--- src/rtl/ps2_command_parser.sv ---
// ps2_command_parser: parses one "v <n>", "a <n>" or "f" command per 32-char
// ASCII line, scanning one byte per clock. Holds the registered launch
// parameters (velocity, angle) and pulses fire/done/parse_error on commit.
// Optional feature macro: PS2_PARSER_CLAMP_EN (out-of-range values commit as
// the maximum instead of rejecting the line).
module ps2_command_parser #(
    parameter int unsigned VEL_MAX  = 100,
    parameter int unsigned ANG_MAX  = 90,
    parameter int unsigned VEL_INIT = 50,
    parameter int unsigned ANG_INIT = 45
) (
    input  logic         clock,
    input  logic         resetn,
    input  logic [255:0] input_line,
    input  logic         line_ready,
    output logic [31:0]  velocity,
    output logic [31:0]  angle,
    output logic         fire,
    output logic         done,
    output logic         parse_error,
    output logic         busy
);

`ifdef PS2_PARSER_CLAMP_EN
    localparam bit CLAMP = 1'b1;
`else
    localparam bit CLAMP = 1'b0;
`endif

    localparam logic [7:0] CH_NUL = 8'h00;
    localparam logic [7:0] CH_SP  = 8'h20;

    typedef enum logic [2:0] {S_IDLE, S_CMD, S_SP, S_DIG, S_TRAIL, S_COMMIT} state_t;
    typedef enum logic [1:0] {K_NONE, K_VEL, K_ANG, K_FIRE} kind_t;

    state_t        state_q;
    kind_t         kind_q;
    logic [255:0]  line_q;
    logic [4:0]    idx_q;
    logic [31:0]   acc_q;
    logic          ovf_q;
    logic          err_q;
    logic [31:0]   vel_q;
    logic [31:0]   ang_q;
    logic          fire_q;
    logic          done_q;
    logic          perr_q;
    logic          busy_q;

    logic [7:0]    byte_c;
    logic          is_digit_c;
    logic          last_c;
    logic [31:0]   max_c;
    logic [35:0]   sum_c;
    logic [31:0]   acc_d;
    logic          ovf_d;

    // Current byte decode and saturating decimal accumulation
    always_comb begin
        byte_c     = line_q[255:248];
        is_digit_c = (byte_c >= 8'h30) && (byte_c <= 8'h39);
        last_c     = (idx_q == 5'd31);
        max_c      = (kind_q == K_ANG) ? 32'(ANG_MAX) : 32'(VEL_MAX);
        sum_c      = ({4'd0, acc_q} * 36'd10) + {32'd0, byte_c[3:0]};
        if (sum_c > {4'd0, max_c}) begin
            acc_d = max_c;
            ovf_d = 1'b1;
        end else begin
            acc_d = sum_c[31:0];
            ovf_d = ovf_q;
        end
    end

    // Scan FSM, result registers and one-cycle status pulses
    always_ff @(posedge clock or negedge resetn) begin
        if (!resetn) begin
            state_q <= S_IDLE;
            kind_q  <= K_NONE;
            line_q  <= '0;
            idx_q   <= '0;
            acc_q   <= '0;
            ovf_q   <= 1'b0;
            err_q   <= 1'b0;
            vel_q   <= 32'(VEL_INIT);
            ang_q   <= 32'(ANG_INIT);
            fire_q  <= 1'b0;
            done_q  <= 1'b0;
            perr_q  <= 1'b0;
            busy_q  <= 1'b0;
        end else begin
            fire_q <= 1'b0;
            done_q <= 1'b0;
            perr_q <= 1'b0;
            if (state_q inside {S_CMD, S_SP, S_DIG, S_TRAIL}) begin
                line_q <= {line_q[247:0], CH_NUL};
                idx_q  <= idx_q + 5'd1;
            end
            case (state_q)
                S_IDLE: begin
                    busy_q <= line_ready;
                    if (line_ready) begin
                        line_q  <= input_line;
                        idx_q   <= '0;
                        acc_q   <= '0;
                        ovf_q   <= 1'b0;
                        err_q   <= 1'b0;
                        kind_q  <= K_NONE;
                        state_q <= S_CMD;
                    end
                end
                S_CMD: begin
                    case (byte_c)
                        8'h76, 8'h56: begin kind_q <= K_VEL;  state_q <= S_SP;    end
                        8'h61, 8'h41: begin kind_q <= K_ANG;  state_q <= S_SP;    end
                        8'h66, 8'h46: begin kind_q <= K_FIRE; state_q <= S_TRAIL; end
                        CH_NUL:       begin kind_q <= K_NONE; state_q <= S_COMMIT; end
                        default:      begin err_q  <= 1'b1;   state_q <= S_COMMIT; end
                    endcase
                end
                S_SP: begin
                    if (is_digit_c) begin
                        acc_q   <= acc_d;
                        ovf_q   <= ovf_d;
                        state_q <= last_c ? S_COMMIT : S_DIG;
                    end else if (byte_c == CH_SP && !last_c) begin
                        state_q <= S_SP;
                    end else begin
                        // end of line while still waiting for a value counts as missing
                        err_q   <= 1'b1;
                        state_q <= S_COMMIT;
                    end
                end
                S_DIG: begin
                    if (is_digit_c) begin
                        acc_q   <= acc_d;
                        ovf_q   <= ovf_d;
                        state_q <= last_c ? S_COMMIT : S_DIG;
                    end else if (byte_c == CH_SP) begin
                        state_q <= last_c ? S_COMMIT : S_TRAIL;
                    end else begin
                        err_q   <= (byte_c != CH_NUL);
                        state_q <= S_COMMIT;
                    end
                end
                S_TRAIL: begin
                    if (byte_c == CH_SP) begin
                        state_q <= last_c ? S_COMMIT : S_TRAIL;
                    end else begin
                        err_q   <= (byte_c != CH_NUL);
                        state_q <= S_COMMIT;
                    end
                end
                S_COMMIT: begin
                    done_q  <= 1'b1;
                    busy_q  <= 1'b1;
                    state_q <= S_IDLE;
                    if (err_q) begin
                        perr_q <= 1'b1;
                    end else begin
                        case (kind_q)
                            K_VEL: begin
                                if (ovf_q && !CLAMP) perr_q <= 1'b1;
                                else                 vel_q  <= acc_q;
                            end
                            K_ANG: begin
                                if (ovf_q && !CLAMP) perr_q <= 1'b1;
                                else                 ang_q  <= acc_q;
                            end
                            K_FIRE:  fire_q <= 1'b1;
                            default: ;
                        endcase
                    end
                end
                default: state_q <= S_IDLE;
            endcase
        end
    end

    assign velocity    = vel_q;
    assign angle       = ang_q;
    assign fire        = fire_q;
    assign done        = done_q;
    assign parse_error = perr_q;
    assign busy        = busy_q;

endmodule

--- config.mk ---
export PLATFORM = ihp-sg13g2
export DESIGN_NAME = ps2_command_parser
export DESIGN_NICKNAME = d
export VERILOG_FILES = /design/src/rtl/ps2_command_parser.sv
export SDC_FILE = /design/constraint.sdc
export NUM_CORES = 1
export LEC_CHECK = 0
export BUFFER_PORTS_ARGS = -buffer_cell sg13g2_buf_2
export CAP_MARGIN = 10
export CORE_MARGIN = 35
export CORE_UTILIZATION = 49
export DETAILED_ROUTE_END_ITERATION = 8
export MAX_ROUTING_LAYER = Metal4
export PLACE_DENSITY = 0.88
export SETUP_SLACK_MARGIN = 0.1
export SYNTH_ARGS = -nofsm -noshare
export SYNTH_HDL_FRONTEND = slang
export SYNTH_SLANG_ARGS = --single-unit
--- constraint.sdc ---
create_clock -name clock -period 1.65 [get_ports clock]
set_clock_uncertainty 0.15 [all_clocks]
set_input_delay 0.33 -clock clock [delete_from_list [all_inputs] [get_ports clock]]
set_output_delay 0.33 -clock clock [all_outputs]
set_load 0.05 [all_outputs]
Word-level counts from Yosys, hierarchy flattened. Index checks and enable logic that the tools add are counted.

Bits in registers: 368. Word-level logic and storage cells: 111. Output and inout port bits: 68.

Bitwise logic cells: 2. Order comparisons: 3. Eq/ne operators: 24. Multiply operators: 1. Muxes and demuxes: 42. Reduce and logical (&&, ||, !) cells: 24. Add/subtract/negate cells: 2.

Operators with widths (number): two-way mux 256 bit (3); two-way mux 32 bit (3); case mux 32 bit (2 select lines) (1); == test 8 x 7 -> 1 bit, second input constant (6); adder 36 x 4 -> 36 bit (1); greater-than comparator 36 x 7 -> 1 bit (1); multiplier 32 x 3 -> 35 bit, second input constant (1); two-way mux 1 bit (18); two-way mux 3 bit (5); two-way mux 5 bit (3); case mux 3 bit (5 select lines) (1); AND reduction 4 bit (3); != test 2 bit, second input constant (5); OR reduction 2 bit (5); == test 8 x 6 -> 1 bit, second input constant (1); greater-or-equal comparator 8 x 6 -> 1 bit, second input constant (1); less-or-equal comparator 8 x 6 -> 1 bit, second input constant (1); zero test 8 bit (1); case mux 2 bit (4 select lines) (1); nonzero test 8 bit (1); OR reduction 7 bit (1); == test 3 x 2 -> 1 bit, second input constant (2); == test 3 bit, second input constant (2); two-way mux 6 bit (1); other kinds (22) (30).

Depth between registers and ports, before layout. Gate-level depths: netlist of run 1.

Word-level depth: 6. Gate-level depth with buffers: 12. Gate-level depth less buffers: 8.

Worst setup path before layout of run 1. Ideal clock, no wire load.

Path type: register to register. From: reg acc_q[3]. To: reg acc_q[1]. Path slack: -0.016 ns. Period minus slack after synthesis: 1.666 ns. Data required time: 1.379 ns. Stages on the path, launching flop included: 11. Arrival: 1.394 ns. Path buffers: 2. Cell sequence: dfrbpq_1 -> buf_16 -> xor2_1 -> xor2_1 -> inv_2 -> xnor2_1 -> a221oi_1 -> or4_1 -> buf_8 -> and4_1 -> nand3b_1.

Cells in the longest elaborated chain, start to end: 6.

Ends and longest elaborated chain: from (decl) (RTL line 40) `logic [31:0] acc_q;`; from (signal assigned) (RTL line 81) `acc_q <= '0;`; from (signal assigned) (RTL line 104) `acc_q <= '0;`; from (signal assigned) (RTL line 122) `acc_q <= acc_d;`; multiplier 32 x 3 -> 35 bit (RTL line 64) `sum_c = ({4'd0, acc_q} * 36'd10) + {32'd0, byte_c[3:0]};`; adder 36 x 4 -> 36 bit (RTL line 64); greater-than comparator 36 x 7 -> 1 bit (RTL line 65) `if (sum_c > {4'd0, max_c}) begin`; two-way mux 32 bit (RTL line 65); two-way mux 32 bit (RTL line 121, 134); case mux 32 bit (2 select lines) (RTL line 98) `case (state_q)`.

No other way between the ends. The select of a mux whose other input is x is not followed. A chain may end at the register's enable or synchronous reset.

Worst setup path after layout of run 1.
From: reg acc_q[1]. To: reg acc_q[2].

Cells in the longest elaborated chain, start to end: 6.

Ends and longest elaborated chain (RTL line): multiplier 32 x 3 -> 35 bit (*) (64); adder 36 x 4 -> 36 bit (*) (64); greater-than comparator 36 x 7 -> 1 bit (65); two-way mux 32 bit (*) (65); two-way mux 32 bit (*) (121, 134); case mux 32 bit (2 select lines) (*) (98).

Every way passes the cells marked *; elsewhere a longest branch is shown, timed or not. The select of a mux whose other input is x is not followed.

==> results of run 1 <==
[layer usage]
layer   global-route usage (%)  vias up
Metal3                    14.7      513
Metal2                    22.6     6569
Metal4                   0.470        0
Metal5                       -        -
Metal1                       -     7286
[worst max-delay path, stage by stage (launching register included)]
cell and delay (ns):
sg13g2_dfrbpq_2 0.25, sg13g2_xor2_1 0.18, sg13g2_xor2_1 0.24, sg13g2_inv_2 0.07, sg13g2_xnor2_1 0.10, sg13g2_a221oi_1 0.12, sg13g2_buf_1 0.11, sg13g2_nor4_2 0.19
sg13g2_buf_2 0.13, sg13g2_buf_1 0.07, sg13g2_nand2_1 0.05, sg13g2_nand3_1 0.05
[metrics by stage]
| step | worst slack (ns) | TNS [ns] |
|---|---|---|
| after floorplan | 0.0249 | 0 |
| after global placement | -0.0843 | -0.471 |
| after detailed placement | -0.237 | -4.31 |
| after CTS | -0.102 | -0.473 |
| after global routing | -0.288 | -1.81 |
| final | -0.199 | -1.04 |
[cell type report]
cell class              instances  area share (%)
inverters                      31           0.520
clock buffers                  50            5.94
repair buffers                647            17.7
tie cells                      50            1.05
multi-input cells            1277            33.2
flip-flops and latches        293            41.6
[logic make-up (layout without fill, tap and decap cells)]
group	count (synthesis)	in the layout	synth area share, %
XOR/XNOR	19	19	1.00
multiplexers	9	9	0.593
other	1	50	0.0264
buffers and inverters	228	728	6.52
AND/OR/NAND/NOR	656	656	19.8
flip-flops	293	293	52.1
AO/OA/AOI/OAI	593	593	19.9
[repair_timing]
action                     CTS  global route
hold buffers                 0             3
pin swaps                   12            22
resized for setup           33            73
setup endpoints to repair  254           177
setup buffers               12            16
hold endpoints to repair     0             3
[flip-flops by register name (all words and copies together) (netlist names)]
name,flops
acc_q,7
angle,7
busy,1
done,1
err_q,1
fire,1
idx_q,5
kind_q,2
line_q,256
ovf_q,1
parse_error,1
state_q,3
velocity,7
[power breakdown]
part           switching (uW)  internal, uW  total (uW)
clock network            2070          3950        6030
logic                    6380          5470       11800
registers                1090         13800       14900
total                    9540         23200       32800
[Yosys cell counts]
| cell | instances |
|---|---|
| sg13g2_nand3b_1 | 4 |
| sg13g2_nor2b_2 | 1 |
| sg13g2_buf_1 | 165 |
| sg13g2_nor4_1 | 2 |
| sg13g2_nor2b_1 | 257 |
| sg13g2_nand4_1 | 7 |
| sg13g2_nand2b_1 | 7 |
| sg13g2_tielo | 1 |
| sg13g2_or2_1 | 8 |
| sg13g2_nand3_1 | 20 |
| sg13g2_nand2_1 | 279 |
| sg13g2_a22oi_1 | 21 |
| sg13g2_and3_1 | 1 |
| sg13g2_a21oi_2 | 2 |
| sg13g2_mux2_1 | 9 |
| sg13g2_or3_1 | 4 |
| sg13g2_buf_2 | 23 |
| sg13g2_nor2_2 | 1 |
| sg13g2_a21o_1 | 7 |
| sg13g2_or4_1 | 1 |
| sg13g2_and4_1 | 2 |
| sg13g2_nor4_2 | 1 |
| sg13g2_buf_4 | 2 |
| sg13g2_nor3_1 | 12 |
| sg13g2_inv_2 | 2 |
| sg13g2_buf_16 | 1 |
| sg13g2_xnor2_1 | 7 |
| sg13g2_o21ai_1 | 284 |
| sg13g2_buf_8 | 6 |
| sg13g2_dfrbpq_1 | 293 |
| sg13g2_and3_2 | 1 |
| sg13g2_a221oi_1 | 6 |
| sg13g2_xor2_1 | 12 |
| sg13g2_a21oi_1 | 273 |
| sg13g2_inv_1 | 29 |
| sg13g2_and2_1 | 7 |
| sg13g2_nor2_1 | 41 |
[final timing paths]
path                       cells after the start           start          end
setup / recovery                              11        acc_q[1]     acc_q[2]
hold / removal                                 3  input_line[24]   line_q[24]
setup reg to reg                              11        acc_q[1]     acc_q[2]
hold reg to reg                                2       line_q[6]    line_q[6]
max in group asynchronous                      3          resetn   line_q[72]
min in group asynchronous                      3          resetn  line_q[232]
==> flow_metrics.tcl, run 1 <==
set metrics [dict create \
    run_status "complete, but fails checks" \
    violated_checks "setup timing" \
    grt_antenna_before_repair 0 \
    critical_path.startpoint_type "flop" \
    viasPerCell 6.12 \
    layout.nets 2605 \
    path_max_fanout 8 \
    via_count 14368 \
    maxSlewHeadroom_pct 88.0 \
    syn-mean-instance-area_um2 15.3 \
    required_ns 1.69 \
    placementRows 61 \
    synth_warnings 1 \
    r2r_setup_slack_ns -0.20 \
    drive_gt1_share_pct 21.6 \
    worst_slack_ns -0.199 \
    antennaDiodeCount 0 \
    cts_buffers 46 \
    ys_ff_latch 293 \
    layout.cells.most_common_list "sg13g2_buf_2 (366), sg13g2_dfrbpq_1 (287), sg13g2_o21ai_1 (284), sg13g2_nand2_1 (276), sg13g2_a21oi_1 (268)" \
    final.min_clock_period_ns 1.85 \
    post-route-cell-area_um2 34500 \
    first_global_vias 14218 \
    cts_buffer_depth 3 \
    grt_max_degree 9 \
    boundaryPins 327 \
    tightest_hold_check_type "input pin to flop" \
    globalplace.congestion 0.746 \
    cellPowerDensity_nw_per_um2 949 \
    path_class "flop to flop" \
    synth_top_cell_area_share_pct 52.1 \
    total_global_routing_overflow 0 \
    wl_metal2_mm 36.4 \
    post_layout_nonfiller_instances 2348 \
    cts_sinks 293 \
    final.period_utilization_pct 112 \
    syn_to_final_growth_pct 25.4 \
    yosys.cell_types.count 37 \
    mostFrequentLayoutCell "sg13g2_buf_2" \
    placed_cells_incl_taps 2268 \
    die-width_um 307 \
    vdd_drop_max_mv 15.4 \
    static-leakage-power_uw 1.51 \
    final-hold-violation-count 0 \
    setup_viol_count_final 7 \
    port_buffers 276 \
    max_slew.worst_pin.slew_ns 0.300 \
    final.fill_count 2644 \
    placement.cell_area_um2 31800 \
    finalPower_uw 32800 \
    timing.final.max_slew_violations 0 \
    post_drt_wl_per_cell_um 30.2 \
    area_used_by_sequential_logic_in_the_layout_um2 14400 \
    antenna_violating_nets_post_route 0 \
    globalRouteTotalUtil_pct 12.8 \
    clockRootBuffer "sg13g2_buf_8" \
    start_util_pct 50.5 \
    detailedPlacementHpwl_mm 56.8 \
    fin_util_pct 63.3 \
    detail_route.first_pass.iterations 5 \
    cts_tree "built" \
    wirelength_mm 70.9 \
    synthesis.area_um2 27500 \
    die_height_um 307 \
    yosysSeqAreaShare_pct 52.1 \
    setup_repair_after_global_routing_missed_its_margin "true" \
    maxCapViolCount 0 \
    synth_area_leaders "sg13g2_dfrbpq_1 (52%), sg13g2_o21ai_1 (9.4%), sg13g2_a21oi_1 (9.0%)" \
    critPathCaptureType "flop" \
    cts_htree_levels 3 \
    clkTransAtPathRegs_ns 0.03 \
    metal3_length_mm 31.1 \
    worst_skew_pair.late_latency_ns 0.31 \
    grt_first_pass_wirelength_mm 102 \
    route.detailed.drc 0 \
    number_of_max_fanout_violations_in_the_final_report 0 \
    number_of_tap_cells_inserted 0 \
    area_of_the_die_um2 94300 \
    highest_layer "Metal4" \
    crit_arrival_ns 1.89 \
    synth_top_cell_by_area "sg13g2_dfrbpq_1" \
    synth_cells 1799 \
    max_freq_mhz 541 \
    fp.coreArea_um2 54600 \
    metal4_length_mm 3.48 \
    initialDrtViolationCount 930 \
    multi_input_logic_area_um2 11500 \
    fin_worst_hold_slack_ns 0.0324 \
]
No activity file was read; power rests on OpenSTA's default activity.
==> run 2: changes to the inputs <==
Settings changed: BUFFER_PORTS_ARGS -buffer_cell sg13g2_buf_2 to -buffer_cell sg13g2_buf_4, CORE_ASPECT_RATIO set to 1.1.
==> run 2 against run 1 <==
  * The flow still finishes with violations (setup timing)
  * First-iteration DRC count shrank 14%
  * Power shrank 0.16%
  * Combinational power about the same
  * Clock-buffer cell count is the same
  * Critical path type unchanged
  * Critical endpoint is now acc_q[1]
  * Largest cell class unchanged
==> flow_metrics.tcl, run 2 (synthesis results as in run 1) <==
set metrics [dict create \
    globalplace.congestion 0.735 \
    globalRouteTotalUtil_pct 12.9 \
    critical_path.reg2reg.endpoint "acc_q[1]" \
    required_ns 1.68 \
    max_freq_mhz 568 \
    grt_antenna_before_repair 0 \
    maxCapViolCount 0 \
    critical_path.startpoint_type "flop" \
    final-hold-violation-count 0 \
    wirelength_mm 70.9 \
    r2r_setup_slack_ns -0.11 \
    post_drt_wl_per_cell_um 30.3 \
    worst_setup_path_start "acc_q[1]" \
    timing.final.max_slew_violations 0 \
    layout.cells.most_common_list "sg13g2_dfrbpq_1 (287), sg13g2_o21ai_1 (284), sg13g2_buf_4 (284), sg13g2_nand2_1 (275), sg13g2_a21oi_1 (272)" \
    setup_repair_after_global_routing_missed_its_margin "true" \
    cts_sinks 293 \
    sequentialPowerShare_pct 45.6 \
    crit_arrival_ns 1.79 \
    die_height_um 319 \
    fp.coreArea_um2 55400 \
    cts_buffer_depth 3 \
    via_count 14487 \
    cellPowerDensity_nw_per_um2 912 \
    fin_worst_hold_slack_ns 0.0330 \
    static-leakage-power_uw 1.54 \
    comb_power_share_pct 36.0 \
    total_global_routing_overflow 0 \
    path_max_fanout 8 \
    cellInternalPower_uw 23100 \
    detail_route.first_pass.iterations 5 \
    worst_skew_pair.late_latency_ns 0.31 \
    layout.nets 2599 \
    viasPerCell 6.19 \
    port_buffers 276 \
    start_util_pct 49.7 \
    antennaDiodeCount 0 \
    grt_first_pass_wirelength_mm 104 \
    number_of_max_fanout_violations_in_the_final_report 0 \
    vdd_drop_max_mv 12.5 \
    violated_checks "setup timing" \
    boundaryPins 327 \
    tightest_hold_check_type "input pin to flop" \
    run_status "complete, but fails checks" \
    cts_buffers 46 \
    worst_slack_ns -0.110 \
    max_slew.worst_pin.slew_ns 0.319 \
    cts_tree "built" \
    initialDrtViolationCount 796 \
    drive_gt1_share_pct 20.7 \
    depth_of_the_worst_register_to_register_path 12 \
    path_class "flop to flop" \
    die-width_um 296 \
    registers.top_by_ff_count "line_q" \
    post_layout_nonfiller_instances 2342 \
    net-switching-power_uw 9570 \
    worstReg2RegStart "acc_q[1]" \
    clkTransAtPathRegs_ns 0.03 \
    cts_htree_levels 3 \
    grt_max_degree 9 \
    route.detailed.drc 0 \
    endpoint "acc_q[1]" \
    critPathCaptureType "flop" \
    detailedPlacementHpwl_mm 57.0 \
    placed_cells_incl_taps 2268 \
    final.fill_count 2539 \
    p_clk_share_pct 18.4 \
    area_of_the_die_um2 94300 \
    placementRows 65 \
    timing.setup.tns_ns -0.594 \
    number_of_tap_cells_inserted 0 \
    final.period_utilization_pct 107 \
    power.share.switching_pct 29.2 \
    final.min_clock_period_ns 1.76 \
    setup_viol_count_final 6 \
    maxSlewHeadroom_pct 87.3 \
    first_global_vias 14355 \
    clockRootBuffer "sg13g2_buf_8" \
    antenna_violating_nets_post_route 0 \
    mostFrequentLayoutCell "sg13g2_dfrbpq_1" \
    syn_to_final_growth_pct 30.3 \
    largest_reg_flops 256 \
]
run 2: cell types whose count changed in the layout (fill, tap and decap cells not counted), moves of 3 or more:
cell	before	now
sg13g2_a21oi_2	7	3
sg13g2_buf_8	45	40
sg13g2_buf_1	225	231
sg13g2_dlygate4sd3_1	3	8
sg13g2_nor2b_1	253	250
sg13g2_a21oi_1	268	272
sg13g2_buf_2	366	87
sg13g2_buf_4	17	284
sg13g2_nor2b_2	5	8
run 2: worst min-delay path by stage:
stage	start	end	depth (start not counted)
after floorplan	line_q[0]	line_q[0]	2
after global routing	input_line[9]	line_q[9]	3
after global placement	line_q[2]	line_q[2]	2
after CTS	input_line[133]	line_q[133]	3
final	input_line[241]	line_q[241]	3
after detailed placement	line_q[5]	line_q[5]	2
run 2: final cells by class:
class                           instances  area (um2)  share of cell area [%]
Sequential cell                       293       14400                    40.0
Multi-Input combinational cell       1277       11500                    31.9
Timing Repair Buffer                  641        7470                    20.8
Clock buffer                           50        2050                    5.71
Tie cell                               50         363                    1.01
Inverter                               31         174                   0.486
run 2: power by group through the flow:
stage	clock network [uW]	registers (uW)	logic (uW)
after floorplan	0	14500	7360
after global placement	0	14900	10500
after detailed placement	0	15000	11000
after CTS	6060	14900	11400
after global routing	6300	15100	12800
final	6020	14900	11800
run 2: routing by layer:
layer	part of all wire (%)	up-vias	GRT usage [%]	routed length (um)
Metal5	0	-	-	0
Metal3	44	484	14.5	30900
Metal2	52	6717	23.3	36900
Metal1	-	7286	-	-
Metal4	4.5	0	0.445	3180
run 2: through the flow:
step	total power [uW]	utilization (%)	cell area, um2	setup slack [ns]
after floorplan	21900	-	27900	0.0249
after global placement	25400	60.2	33400	-0.0889
after detailed placement	26000	60.2	33400	-0.215
after CTS	32300	64.1	35600	-0.0495
after global routing	34200	64.7	35900	-0.229
final	32700	64.7	35900	-0.110
run 2: critical path: stages, from the launching register on:
cell             delay (ns)
sg13g2_dfrbpq_2        0.21
sg13g2_buf_4           0.11
sg13g2_or2_1           0.11
sg13g2_nand3_1         0.05
sg13g2_nand3_1         0.18
sg13g2_buf_2           0.14
sg13g2_o21ai_1         0.06
sg13g2_a221oi_1        0.11
sg13g2_buf_1           0.10
sg13g2_nor4_2          0.18
sg13g2_buf_2           0.14
sg13g2_nand2_2         0.05
sg13g2_nand3b_1        0.05
run 2: timing repair:
action,4_1_cts,5_1_grt
resized for setup,20,36
hold buffers,0,8
setup buffers,9,7
endpoints found under the setup margin,84,190
pin swaps,10,14
endpoints found under the hold margin,0,8
==> run 3: changes to the inputs <==
Settings changed: CORE_UTILIZATION 49 to 48, PLACE_DENSITY 0.88 to 0.87.
==> run 3 against run 2 <==
  * The flow still finishes with violations (setup timing)
  * Maximum frequency decreased by 0.27%
  * Core utilization decreased by 0.56 points
  * Setup slack got worse by 0.0048 ns
  * Cell count unchanged
  * First-iteration DRC count increased by 11%
  * Non-clock buffer count unchanged
  * Critical path depth decreased by 1
==> flow_metrics.tcl, run 3 (synthesis results as in run 1) <==
set metrics [dict create \
    initialDrtViolationCount 887 \
    cellInternalPower_uw 23200 \
    depth_of_the_worst_register_to_register_path 11 \
    globalRouteTotalUtil_pct 12.8 \
    globalplace.congestion 0.730 \
    max_freq_mhz 567 \
    metal4_length_mm 2.94 \
    largest_reg_flops 256 \
    die-width_um 298 \
    clockRootBuffer "sg13g2_buf_8" \
    cpMostUsedCell "sg13g2_nand3_1" \
    number_of_max_fanout_violations_in_the_final_report 0 \
    critical_path.reg2reg.endpoint "acc_q[4]" \
    fin_worst_hold_slack_ns 0.0348 \
    area_of_the_die_um2 95800 \
    start_util_pct 49.2 \
    timing.setup.tns_ns -0.562 \
    antennaDiodeCount 0 \
    power.share.switching_pct 29.1 \
    fin_util_pct 64.2 \
    wl_metal2_mm 36.5 \
    setup_viol_count_final 7 \
    static-leakage-power_uw 1.57 \
    crit_path_max_incr_delay_ns 0.31 \
    first_global_vias 14538 \
    critical_path.startpoint_type "flop" \
    number_of_tap_cells_inserted 0 \
    tightest_hold_check_type "input pin to flop" \
    worst_skew_pair.late_latency_ns 0.31 \
    grt_max_degree 9 \
    cts_htree_levels 3 \
    registers.top_by_ff_count "line_q" \
    timing.final.max_slew_violations 0 \
    final-hold-violation-count 0 \
    p_clk_share_pct 18.5 \
    worstReg2RegStart "acc_q[3]" \
    viasPerCell 6.12 \
    worst_slack_ns -0.114 \
    syn_to_final_growth_pct 30.5 \
    maxCapViolCount 0 \
    detail_route.first_pass.iterations 5 \
    max_slew.worst_pin.slew_ns 0.353 \
    r2r_setup_slack_ns -0.11 \
    violated_checks "setup timing" \
    cp_cell_sequence "buf_1 > buf_8 > nand2_1 > a21oi_1 > a221oi_1 > a21o_1 > nand3_1 > or4_1 > buf_1 > nand3_1 > nand3_1" \
    cts_sinks 293 \
    total_global_routing_overflow 0 \
    cts_tree "built" \
    net-switching-power_uw 9490 \
    grt_first_pass_wirelength_mm 104 \
    path_class "flop to flop" \
    hold_path_end "line_q[251]" \
    clkTransAtPathRegs_ns 0.03 \
    required_ns 1.67 \
    worstHoldPathCells 3 \
    fp.coreArea_um2 56000 \
    drive_gt1_share_pct 20.3 \
    mostFrequentLayoutCell "sg13g2_dfrbpq_1" \
    metal3_length_mm 30.9 \
    port_buffers 276 \
    boundaryPins 327 \
    placementRows 65 \
    final.min_clock_period_ns 1.76 \
    route.detailed.drc 0 \
    cellPowerDensity_nw_per_um2 908 \
    hold_path.startpoint "input_line[251]" \
    finalPower_uw 32600 \
    vdd_drop_max_mv 16.5 \
    setup_repair_after_global_routing_missed_its_margin "true" \
    via_count 14324 \
    critPathCaptureType "flop" \
    layout.nets 2599 \
    critPathSlowestCell "sg13g2_or4_1" \
    wirelength_mm 70.4 \
    final.period_utilization_pct 107 \
    crit_arrival_ns 1.79 \
    comb_power_share_pct 35.8 \
    cts_buffer_depth 3 \
    die_height_um 321 \
    detailedPlacementHpwl_mm 57.5 \
    run_status "complete, but fails checks" \
    sequentialPowerShare_pct 45.7 \
    cts_buffers 46 \
    antenna_violating_nets_post_route 0 \
    path_max_fanout 8 \
    maxSlewHeadroom_pct 85.9 \
    post_drt_wl_per_cell_um 30.0 \
    grt_antenna_before_repair 0 \
    layout.cells.most_common_list "sg13g2_dfrbpq_1 (287), sg13g2_buf_4 (285), sg13g2_o21ai_1 (284), sg13g2_nand2_1 (274), sg13g2_a21oi_1 (268)" \
]
-- run 3: how the worst max path moves through the flow --
stage               start          end  slack [ns]
3_5_place_dp   state_q[1]  line_q[136]       -0.23
4_1_cts          acc_q[1]     acc_q[4]       -0.06
5_1_grt          acc_q[1]     acc_q[5]       -0.20
2_1_floorplan    acc_q[3]     acc_q[1]        0.02
6_report         acc_q[3]     acc_q[4]       -0.11
3_3_place_gp     acc_q[0]     acc_q[3]       -0.06
-- run 3: area by class of cell --
cell class / count / area (um2)
clock buffer: 50 / 2050
timing repair buffer: 641 / 7520
sequential: 293 / 14400
fill: 2573 / 20100
inverter: 31 / 180
tie: 50 / 363
multi-input combinational: 1277 / 11500
-- run 3: power by group through the flow --
stage	Clock (uW)	Sequential, uW	Combinational (uW)
6_report	6030	14900	11700
5_1_grt	6300	15100	12800
4_1_cts	6040	14900	11300
3_5_place_dp	0	15000	10900
3_3_place_gp	0	14900	10400
2_1_floorplan	0	14500	7360
-- run 3: worst max-delay path: cells and delay by family, from the launching register on --
family / cells / cell delay [ns]
AND/OR/NAND/NOR: 5 / 0.58
AO/OA/AOI/OAI: 3 / 0.38
flip-flops: 1 / 0.23
buffers and inverters: 3 / 0.28
-- run 3: stage by stage --
step	std cells	cell area [um2]	worst slack [ns]
6_report	2342	35900	-0.114
5_1_grt	2342	35900	-0.200
4_1_cts	2323	35700	-0.0611
3_5_place_dp	2259	33300	-0.230
3_3_place_gp	2257	33300	-0.0638
2_1_floorplan	1848	27900	0.0249
-- run 3: what timing repair did --
| item | in CTS | in global routing |
|---|---|---|
| hold buffers | 0 | 3 |
| gates resized for setup | 37 | 28 |
| cloned | 0 | 0 |
| endpoints found under the hold margin | 0 | 3 |
| pin swaps | 12 | 16 |
| setup buffers | 14 | 16 |
| endpoints found under the setup margin | 256 | 213 |
-- run 3: metal layers --
layer	GRT usage (%)	share of wire, %	up-vias
Metal1	-	-	7281
Metal2	22.8	52	6583
Metal3	14.6	44	460
Metal4	0.423	4.2	0
Metal5	-	0	-
